### src/rtl/seven_seg_scan_ctrl_if.sv
// Display-side bus of the seven-segment scan controller: the value and
// mask inputs from the register block, and the pin outputs toward the display.
interface seven_seg_scan_ctrl_if;
    logic [31:0] disp_num;
    logic        load;
    logic [7:0]  blank_mask;
    logic [7:0]  point;
    logic [7:0]  blink_en;
    logic [7:0]  an;
    logic [7:0]  seg;
    logic        frame_done;

    // Register-block side: drives value and masks, observes the pins.
    modport master (
        output disp_num, load, blank_mask, point, blink_en,
        input  an, seg, frame_done
    );

    // Controller side.
    modport slave (
        input  disp_num, load, blank_mask, point, blink_en,
        output an, seg, frame_done
    );
endinterface

### src/rtl/seven_seg_scan_ctrl.sv
// Time-multiplexed 8-digit common-anode seven-segment scan controller.
// Each digit slot starts with a short all-off guard to avoid ghosting. The
// displayed value is swapped only at frame wrap so a frame never mixes
// old and new nibbles. Per-digit blank, decimal point and blink apply live.

// One digit lane: hex decode plus the per-digit dark condition (excluding
// the guard interval, which is common to all digits).
module seven_seg_lane (
    input  logic [3:0] nib_i,
    input  logic       point_i,
    input  logic       blank_i,
    input  logic       blink_i,
    input  logic       blink_phase_i,
    output logic [7:0] seg_o,
    output logic       dark_o
);
    logic [6:0] hex;

    // Hex to active-low {g,f,e,d,c,b,a}.
    always_comb begin
        hex = 7'h7F;
        case (nib_i)
            4'h0: hex = 7'h40;
            4'h1: hex = 7'h79;
            4'h2: hex = 7'h24;
            4'h3: hex = 7'h30;
            4'h4: hex = 7'h19;
            4'h5: hex = 7'h12;
            4'h6: hex = 7'h02;
            4'h7: hex = 7'h78;
            4'h8: hex = 7'h00;
            4'h9: hex = 7'h10;
            4'hA: hex = 7'h08;
            4'hB: hex = 7'h03;
            4'hC: hex = 7'h46;
            4'hD: hex = 7'h21;
            4'hE: hex = 7'h06;
            4'hF: hex = 7'h0E;
            default: hex = 7'h7F;
        endcase
    end

    assign seg_o  = {~point_i, hex};
    assign dark_o = blank_i | (blink_i & blink_phase_i);
endmodule

module seven_seg_scan_ctrl #(
    parameter int unsigned PRESCALE     = 50000,
    parameter int unsigned GUARD        = 4,
    parameter int unsigned BLINK_FRAMES = 64
) (
    input  logic                  clk,
    input  logic                  rst_n,
    seven_seg_scan_ctrl_if.slave  bus
);
    localparam int NUM_DIG = 8;
    localparam int NIB_W   = 4;
    localparam int CNT_W   = 16;
    localparam int DIG_W   = 3;
    localparam int FRM_W   = 8;
    localparam logic [NUM_DIG*NIB_W-1:0] SHADOW_RST = 32'hAA5555AA;

    logic [CNT_W-1:0]         cnt_q, cnt_d;
    logic [DIG_W-1:0]         d_q, d_d;
    logic [NUM_DIG*NIB_W-1:0] shadow_q, shadow_d;
    logic [NUM_DIG*NIB_W-1:0] pending_q, pending_d;
    logic                     pend_v_q, pend_v_d;
    logic [FRM_W-1:0]         fcnt_q, fcnt_d;
    logic                     phase_q, phase_d;
    logic [NUM_DIG-1:0]       an_q, an_d;
    logic [7:0]               seg_q, seg_d;
    logic                     fd_q;

    logic                     slot_end;
    logic                     wrap;
    logic                     cur_dark;
    logic [NUM_DIG-1:0][7:0]  lane_seg;
    logic [NUM_DIG-1:0]       lane_dark;

    assign slot_end = (cnt_q == CNT_W'(PRESCALE - 1));
    assign wrap     = slot_end && (d_q == DIG_W'(NUM_DIG - 1));

    genvar g;
    generate
        for (g = 0; g < NUM_DIG; g++) begin : g_lane
            seven_seg_lane u_lane (
                .nib_i         (shadow_q[g*NIB_W +: NIB_W]),
                .point_i       (bus.point[g]),
                .blank_i       (bus.blank_mask[g]),
                .blink_i       (bus.blink_en[g]),
                .blink_phase_i (phase_q),
                .seg_o         (lane_seg[g]),
                .dark_o        (lane_dark[g])
            );
        end
    endgenerate

    // Slot counter and digit index; digit advances when a slot expires.
    always_comb begin
        cnt_d = cnt_q + CNT_W'(1);
        d_d   = d_q;
        if (slot_end) begin
            cnt_d = '0;
            d_d   = d_q + DIG_W'(1);
        end
    end

    // Capture: load goes to pending; shadow swaps only at wrap, a load on
    // the wrap cycle itself bypasses pending.
    always_comb begin
        pending_d = pending_q;
        pend_v_d  = pend_v_q;
        shadow_d  = shadow_q;
        if (bus.load) begin
            pending_d = bus.disp_num;
            pend_v_d  = 1'b1;
        end
        if (wrap) begin
            pend_v_d = 1'b0;
            if (bus.load)
                shadow_d = bus.disp_num;
            else if (pend_v_q)
                shadow_d = pending_q;
        end
    end

    // Blink phase toggles on the wrap that completes BLINK_FRAMES frames.
    always_comb begin
        fcnt_d  = fcnt_q;
        phase_d = phase_q;
        if (wrap) begin
            if (fcnt_q == FRM_W'(BLINK_FRAMES - 1)) begin
                fcnt_d  = '0;
                phase_d = ~phase_q;
            end else begin
                fcnt_d = fcnt_q + FRM_W'(1);
            end
        end
    end

    // Next pin values for the current digit; guard interval forces dark.
    always_comb begin
        cur_dark = (cnt_q < CNT_W'(GUARD)) || lane_dark[d_q];
        an_d     = '1;
        seg_d    = '1;
        if (!cur_dark) begin
            an_d  = ~(NUM_DIG'(1) << d_q);
            seg_d = lane_seg[d_q];
        end
    end

    // State and registered outputs; async reset blanks the display at once.
    always_ff @(posedge clk or negedge rst_n) begin
        if (!rst_n) begin
            cnt_q     <= '0;
            d_q       <= '0;
            shadow_q  <= SHADOW_RST;
            pending_q <= '0;
            pend_v_q  <= 1'b0;
            fcnt_q    <= '0;
            phase_q   <= 1'b0;
            an_q      <= '1;
            seg_q     <= '1;
            fd_q      <= 1'b0;
        end else begin
            cnt_q     <= cnt_d;
            d_q       <= d_d;
            shadow_q  <= shadow_d;
            pending_q <= pending_d;
            pend_v_q  <= pend_v_d;
            fcnt_q    <= fcnt_d;
            phase_q   <= phase_d;
            an_q      <= an_d;
            seg_q     <= seg_d;
            fd_q      <= wrap;
        end
    end

    assign bus.an         = an_q;
    assign bus.seg        = seg_q;
    assign bus.frame_done = fd_q;
endmodule

### src/flat_wrapper.sv
// flat-port wrapper written by rule: the top's interface ports become plain ports
module seven_seg_scan_ctrl_flat 
#(
    parameter int unsigned PRESCALE     = 50000,
    parameter int unsigned GUARD        = 4,
    parameter int unsigned BLINK_FRAMES = 64
)
  (clk, rst_n, bus_disp_num, bus_load, bus_blank_mask, bus_point, bus_blink_en, bus_an, bus_seg, bus_frame_done);
  seven_seg_scan_ctrl_if bus_i ();
  input  logic clk;
  input  logic rst_n;
  input wire logic [$bits(bus_i.disp_num)-1:0] bus_disp_num;
  input wire logic [$bits(bus_i.load)-1:0] bus_load;
  input wire logic [$bits(bus_i.blank_mask)-1:0] bus_blank_mask;
  input wire logic [$bits(bus_i.point)-1:0] bus_point;
  input wire logic [$bits(bus_i.blink_en)-1:0] bus_blink_en;
  output wire logic [$bits(bus_i.an)-1:0] bus_an;
  output wire logic [$bits(bus_i.seg)-1:0] bus_seg;
  output wire logic [$bits(bus_i.frame_done)-1:0] bus_frame_done;
  assign bus_i.disp_num = bus_disp_num;
  assign bus_i.load = bus_load;
  assign bus_i.blank_mask = bus_blank_mask;
  assign bus_i.point = bus_point;
  assign bus_i.blink_en = bus_blink_en;
  assign bus_an = bus_i.an;
  assign bus_seg = bus_i.seg;
  assign bus_frame_done = bus_i.frame_done;
  seven_seg_scan_ctrl #(.PRESCALE(PRESCALE), .GUARD(GUARD), .BLINK_FRAMES(BLINK_FRAMES)) u_core (.clk(clk), .rst_n(rst_n), .bus(bus_i));
endmodule
### config.mk
export PLATFORM = ihp-sg13g2
export DESIGN_NAME = seven_seg_scan_ctrl_flat
export DESIGN_NICKNAME = d
export VERILOG_FILES = /design/src/rtl/seven_seg_scan_ctrl_if.sv /design/src/rtl/seven_seg_scan_ctrl.sv /design/src/flat_wrapper.sv
export SDC_FILE = /design/constraint.sdc
export NUM_CORES = 1
export LEC_CHECK = 0
export BUFFER_PORTS_ARGS = -buffer_cell sg13g2_buf_2
export CAP_MARGIN = 20
export CORE_MARGIN = 20
export CORE_UTILIZATION = 45
export DETAILED_ROUTE_END_ITERATION = 10
export SYNTH_ARGS = -nofsm -noshare
export SYNTH_HDL_FRONTEND = slang
export SYNTH_SLANG_ARGS = --single-unit
### constraint.sdc
create_clock -name clk -period 2.5 [get_ports clk]
set_input_delay 0.375 -clock clk [delete_from_list [all_inputs] [get_ports clk]]
set_output_delay 0.375 -clock clk [all_outputs]
set_load 0.02 [all_outputs]
After elaboration in Yosys (flattened, before gate mapping)
Memories as Yosys holds them, arrays and structs flattened.
Cells that the tools add are included.
Storage, ports and cells
  register bits: 110
  memory bits (read-only): 896
  bits of input ports: 59
  output and inout bits: 17
  word-level logic and storage cells: 71
  memories: 8
Operators by class
  add/sub/neg operators: 3
  order comparisons: 2
  equality and inequality tests: 3
  shift operators: 1
  multiplexer cells: 12
  bitwise operators: 26
  reductions and logical operators: 6
Memories
  (no name shown): depth 16, width 7, rd ports 1, clocked after memory_dff 0, write ports 0, RTL line seven_seg_scan_ctrl.sv:22  | case (nib_i)
  (no name shown): depth 16, width 7, rd ports 1, clocked after memory_dff 0, write ports 0, RTL line seven_seg_scan_ctrl.sv:22
  (no name shown): depth 16, width 7, rd ports 1, clocked after memory_dff 0, write ports 0, RTL line seven_seg_scan_ctrl.sv:22
  (no name shown): depth 16, width 7, rd ports 1, clocked after memory_dff 0, write ports 0, RTL line seven_seg_scan_ctrl.sv:22
  (no name shown): depth 16, width 7, rd ports 1, clocked after memory_dff 0, write ports 0, RTL line seven_seg_scan_ctrl.sv:22
  (no name shown): depth 16, width 7, rd ports 1, clocked after memory_dff 0, write ports 0, RTL line seven_seg_scan_ctrl.sv:22
  2 more memories
Operators by type and width (number)
  2-to-1 mux 32 bit: 2
  2-to-1 mux 8 bit: 4
  binary-select mux 8 bit (select 3 bit): 1
  adder 16 x 1 -> 16 bit (second input constant): 1
  equality test 16 bit (second input constant): 1
  less-than comparator 16 x 3 -> 1 bit (second input constant): 1
  2-to-1 mux 16 bit: 1
  NOT 1 bit: 9
  adder 8 x 1 -> 8 bit (second input constant): 1
  AND 1 bit: 8
  equality test 8 x 6 -> 1 bit (second input constant): 1
  NOT 8 bit: 1
  bitwise OR 1 bit: 8
  << shifter 1 x 3 -> 8 bit (first input constant): 1
  less-than comparator 3 x 4 -> 1 bit (second input constant): 1
  AND reduction 2 bit: 2
  nonzero test 2 bit: 2
  adder 3 x 1 -> 3 bit (second input constant): 1
  binary-select mux 1 bit (select 3 bit): 1
  equality test 3 bit (second input constant): 1
  2-to-1 mux 1 bit: 3
  logical AND 1 bit: 1
  logical OR 1 bit: 1

Depth between registers and ports, before layout
  depth in word-level cells: 6
  gate-level depth with buffers: 11
  gate-level depth less buffers: 6

Modules after synthesis
From an unflattened synthesis, not the netlist that was laid out.
Second synthesis, totals
  cells, all modules: 761
  area, all modules: 12560.1 um^2
By module, submodules not included
  seven_seg_scan_ctrl: times used 1, cells an instance 442, area an instance 9158.8 um^2, sequential area each 5388.8 um^2
  seven_seg_lane at u_core.g_lane[0].u_lane ...: times used 7, cells an instance 40, area an instance 426.3 um^2, sequential area each 0.0 um^2
  seven_seg_lane at u_core.g_lane[1].u_lane: times used 1, cells an instance 39, area an instance 417.2 um^2, sequential area each 0.0 um^2

Worst setup path after synthesis
No wires, ideal clock.
  path kind: register to register
  start point: register u_core.cnt_q[3]
  end point: register u_core.fcnt_q[6]
  library setup time: 0.123 ns
  arrival: 1.234 ns
  data required time: 2.377 ns
  path slack: 1.143 ns
  stages on the path, launching flop included: 8
  path buffers: 2
  period minus slack after synthesis: 1.357 ns
  cells stage by stage: dfrbpq_1 > nand4_1 > buf_4 > or3_1 > buf_4 > nor4_2 > and4_2 > mux2_2
Between the ends
  cells in the longest elaborated chain, start to end: 2
RTL lines
  from (decl): RTL line seven_seg_scan_ctrl.sv:63  | logic [CNT_W-1:0] cnt_q, cnt_d;
  from (signal assigned): RTL line seven_seg_scan_ctrl.sv:166  | cnt_q <= cnt_d;
  equality test 16 bit: RTL line seven_seg_scan_ctrl.sv:80  | assign slot_end = (cnt_q == CNT_W'(PRESCALE - 1));
  logical AND 1 bit: RTL line seven_seg_scan_ctrl.sv:81  | assign wrap = slot_end && (d_q == DIG_W'(NUM_DIG - 1));
  to (signal assigned): RTL line seven_seg_scan_ctrl.sv:171  | fcnt_q <= fcnt_d;
  to (decl): RTL line seven_seg_scan_ctrl.sv:68  | logic [FRM_W-1:0] fcnt_q, fcnt_d;
Every way passes these cells.
A chain may end at the register's enable or synchronous reset.

Final worst setup path
  start point: register u_core.cnt_q[1]
  end point: register u_core.shadow_q[24]
Between the ends
  cells in the longest elaborated chain, start to end: 3
RTL lines
  equality test 16 bit: RTL line seven_seg_scan_ctrl.sv:80
  logical AND 1 bit: RTL line seven_seg_scan_ctrl.sv:81
  AND reduction 2 bit (no source line)
  to (signal assigned): RTL line seven_seg_scan_ctrl.sv:168  | shadow_q <= shadow_d;
  to (decl): RTL line seven_seg_scan_ctrl.sv:65  | logic [NUM_DIG*NIB_W-1:0] shadow_q, shadow_d;
Every way passes these cells.

==> metrics.md <==
| Metric | Value |
|---|---|
| Status | `finished, violations left` |
| Violated checks | `max-fanout violations` |
| Clock-pin slew on the worst setup and hold paths | `around 0.03 ns` |
| Clock power frac | `0.360` |
| Clock sink count | `110` |
| Htree depth | `4` |
| Initial core utilization | `0.467` |
| Max Cap Viol | `0` |
| Worst setup EP type | `flop` |
| Syn_area_per_cell | `~17 um^2` |
| Largest family of logic cells by synthesized area | `simple AND/OR/NAND/NOR gates` |
| Reg2reg setup slack | `about 0.70 ns` |
| DIE WIDTH | `around 200 um` |
| Slew @ Worst Pin | `about 0.4 ns` |
| Worst Path Max Fanout | `8` |
| WL per Instance | `roughly 26 um` |
| Via Count | `5176` |
| Clock tree from TritonCTS | `built` |
| Gate power share | `0.033` |
| Core ar. | `between 0.02 and 0.025 mm^2` |
| Inst Count DP | `between 700 and 800` |
| Vias in the first global route | `5105` |
| Later-pin clock latency in the skew report | `approximately 0.31 ns` |
| Post-Syn Nets | `between 700 and 800` |
| Final std cells w/o fill | `approximately 810` |
| Pwr Density | `approximately 310 mW/mm^2` |
| Critical path required time | `roughly 2.7 ns` |
| Min Tclk post-route | `roughly 1.8 ns` |
| Total congestion overflow | `0` |
| Largest cells by area after synthesis | `dfrbpq_1, mux2_1, o21ai_1` |
| Worst Hold Path Cells | `1` |
| YS warnings | `1` |
| Cell taking the most area after synthesis | `dfrbpq_1` |
| Net count, final | `864` |
| Synth top cells by count | `dfrbpq_1, o21ai_1, nor2_1, mux2_1, nand2_1` |
| Clock skew | `0.0147 ns` |
| Die Area | `around 0.040 mm^2` |
| Layout Area Growth over Synthesis | `12.0%` |
| Antenna Cells | `0` |
| Hold endpoint | `u_core.fcnt_q[5]` |
| Period utilization | `0.719` |
| WL final | `about 21000 um` |
| Clock root cell | `buf_8` |
| Footprint of the multi-input gates | `roughly 0.0054 mm^2` |
| First drt pass iteration count | `4` |
| Tot Pwr | `approximately 4.0 mW` |
| Count of final setup violators | `0` |
| Core Rows | `a little over 40` |
| Placer Congestion | `a little under 0.5` |
| Synth cell types | `35` |
| FF-to-FF Start | `u_core.cnt_q[1]` |
| Post-CTS Hold Buffers | `0` |
| Share of cells above drive strength 1 | `0.128` |
| Synthesized area | `between 0.01 and 0.015 mm^2` |
| Final worst slack | `0.701 ns` |
| Peak supply drop | `6.31 mV` |
| Final Hold Violating Endpoints | `0` |
| Worst reg2reg path depth | `7` |
| Pleak | `just over 800 nW` |
| Sequential Power Share | `0.607` |
| Synth top area share | `0.466` |
| Max Clk Rate | `556 MHz` |
| Arrival time of the worst setup path | `between 1.5 and 2 ns` |
| Slew Viols, Final | `0` |
| Final HPWL DP | `roughly 17000 um` |
| Pin count of the biggest net entering global routing | `17` |
| Max-fanout violation count | `1` |
| Reg2reg end | `u_core.shadow_q[24]` |
| # DRC | `0` |
| Setup Fix Bufs, Post-CTS | `0` |
| TNS Setup | `0 ns` |
| Worst Hold Launch | `u_core.fcnt_q[5]` |
| I/O Pins | `76` |
| GRT Util Overall | `0.0712` |
| Post-synthesis sequential area ratio | `0.466` |
| Fraction of synthesized area in multiplexers | `0.108` |
| Yosys reg bits | `between 100 and 150` |
| Post-synthesis compound-gate area fraction | `0.130` |
| TritonCTS Buffers | `17` |
| Setup CP Type | `flop to flop` |
| Slew HR | `0.841` |
| CTS Buffer Depth | `2` |
| Drt via density | `~6.4` |
| Top_reg_cell synth | `dfrbpq_1` |
| CP Launch Type | `flop` |
| Most numerous cell in the Yosys netlist | `dfrbpq_1` |
| Cells after Synth | `roughly 700` |
| Post-route antenna net violation count | `0` |
| Buffers on Ports | `75` |
| Switching power | `551 uW` |
| P_int | `about 3.4 mW` |
| Unrepaired setup endpoints after global routing | `no` |
| Tap cells | `0` |
| Simple-gate share of the synthesized area | `0.187` |
| Die height | `200 um` |
| FF/Latch Area | `0.00539 mm^2` |
| Fill count | `about 1400` |
| First-pass GRT wire length | `between 30000 and 40000 um` |
| Xor/xnor share of the synthesized area | `0.0377` |
| Resized cells post-CTS | `0` |
| Hold Path Class | `flop to flop` |
| Post-Place Worst Slack | `approximately 0.7 ns` |
| Antenna violations before repair | `0` |
| First DRT Iteration DRCs | `between 300 and 400` |
| Switching Fraction | `0.138` |
power groups by stage:
stage	logic, mW	clock network (mW)	registers, mW
CTS	0.137	1.46	2.43
finish	0.134	1.44	2.43
detailed placement	0.136	0	2.45
floorplan	0.0591	0	2.45
global route	0.149	1.52	2.43
global placement	0.134	0	2.45
state kept, by name, indices dropped and copies added, names as in the netlist, 3 cells and up:
signal	count
u_core.pending_q	32
u_core.shadow_q	32
u_core.cnt_q	16
u_core.bus.an	8
u_core.bus.seg	8
u_core.fcnt_q	8
u_core.d_q	3
layout by cell type, fill, tap and decap left out, drive strengths merged, types with 15 or more instances in the layout:
master	count
a21oi	45
a221oi	15
a22oi	21
buf	165
dfrbpq	110
inv	42
mux2	56
nand2	52
nand2b	17
nand3	18
nor2	57
nor2b	30
nor3	28
o21ai	58
xnor2	21
cells by family after synthesis:
logic type                count (synthesis)
xor gates and xnor gates                 30
DFF                                     110
AOI/OAI and AO/OA                       149
muxes                                    62
and+or+nand+nor                         247
buffers and inverters                   101
worst max-delay path: stages (launching register included):
cell      delay (ns)
dfrbpq_1        0.22
nand4_1         0.27
or3_1           0.26
nor3_2          0.21
nand2b_1        0.23
buf_2           0.17
buf_1           0.15
mux2_1          0.16
cell type report:
| type | instances | area share |
|---|---|---|
| flip-flops and latches | 110 | 0.416 |
| inverters | 40 | 0.0168 |
| clock buffers | 17 | 0.0579 |
| repair buffers | 148 | 0.0943 |
| clock inverters | 2 | 0.000841 |
| multi-input cells | 488 | 0.414 |
metrics by stage:
step           hold slack [ns]  instance area, um^2  utilization
3_5_place_dp             0.272                12200        0.492
6_report                 0.276                12900        0.523
2_1_floorplan            0.259                11600            -
5_1_grt                  0.239                12900        0.523
4_1_cts                  0.262                12900        0.523
3_3_place_gp             0.271                12200        0.492
metal layers:
| layer | track usage | wire length (um) |
|---|---|---|
| Metal2 | 0.181 | 11200 |
| Metal3 | 0.110 | 9090 |
| Metal4 | 0.00100 | 663 |
| Metal5 | 0 | 5 |
how the worst max path moves through the flow:
| stage | from | end | slack, ns | cells past startpoint |
|---|---|---|---|---|
| 6_report | u_core.cnt_q[1] | u_core.shadow_q[24] | 0.70 | 7 |
| 5_1_grt | u_core.cnt_q[1] | u_core.shadow_q[24] | 0.55 | 7 |
| 4_1_cts | u_core.cnt_q[1] | u_core.shadow_q[24] | 0.70 | 7 |
| 3_5_place_dp | u_core.cnt_q[0] | u_core.shadow_q[24] | 0.71 | 7 |
| 3_3_place_gp | u_core.cnt_q[3] | u_core.shadow_q[26] | 0.75 | 7 |
| 2_1_floorplan | u_core.cnt_q[3] | u_core.fcnt_q[6] | 1.14 | 7 |
(Power assumes the default switching activity.)
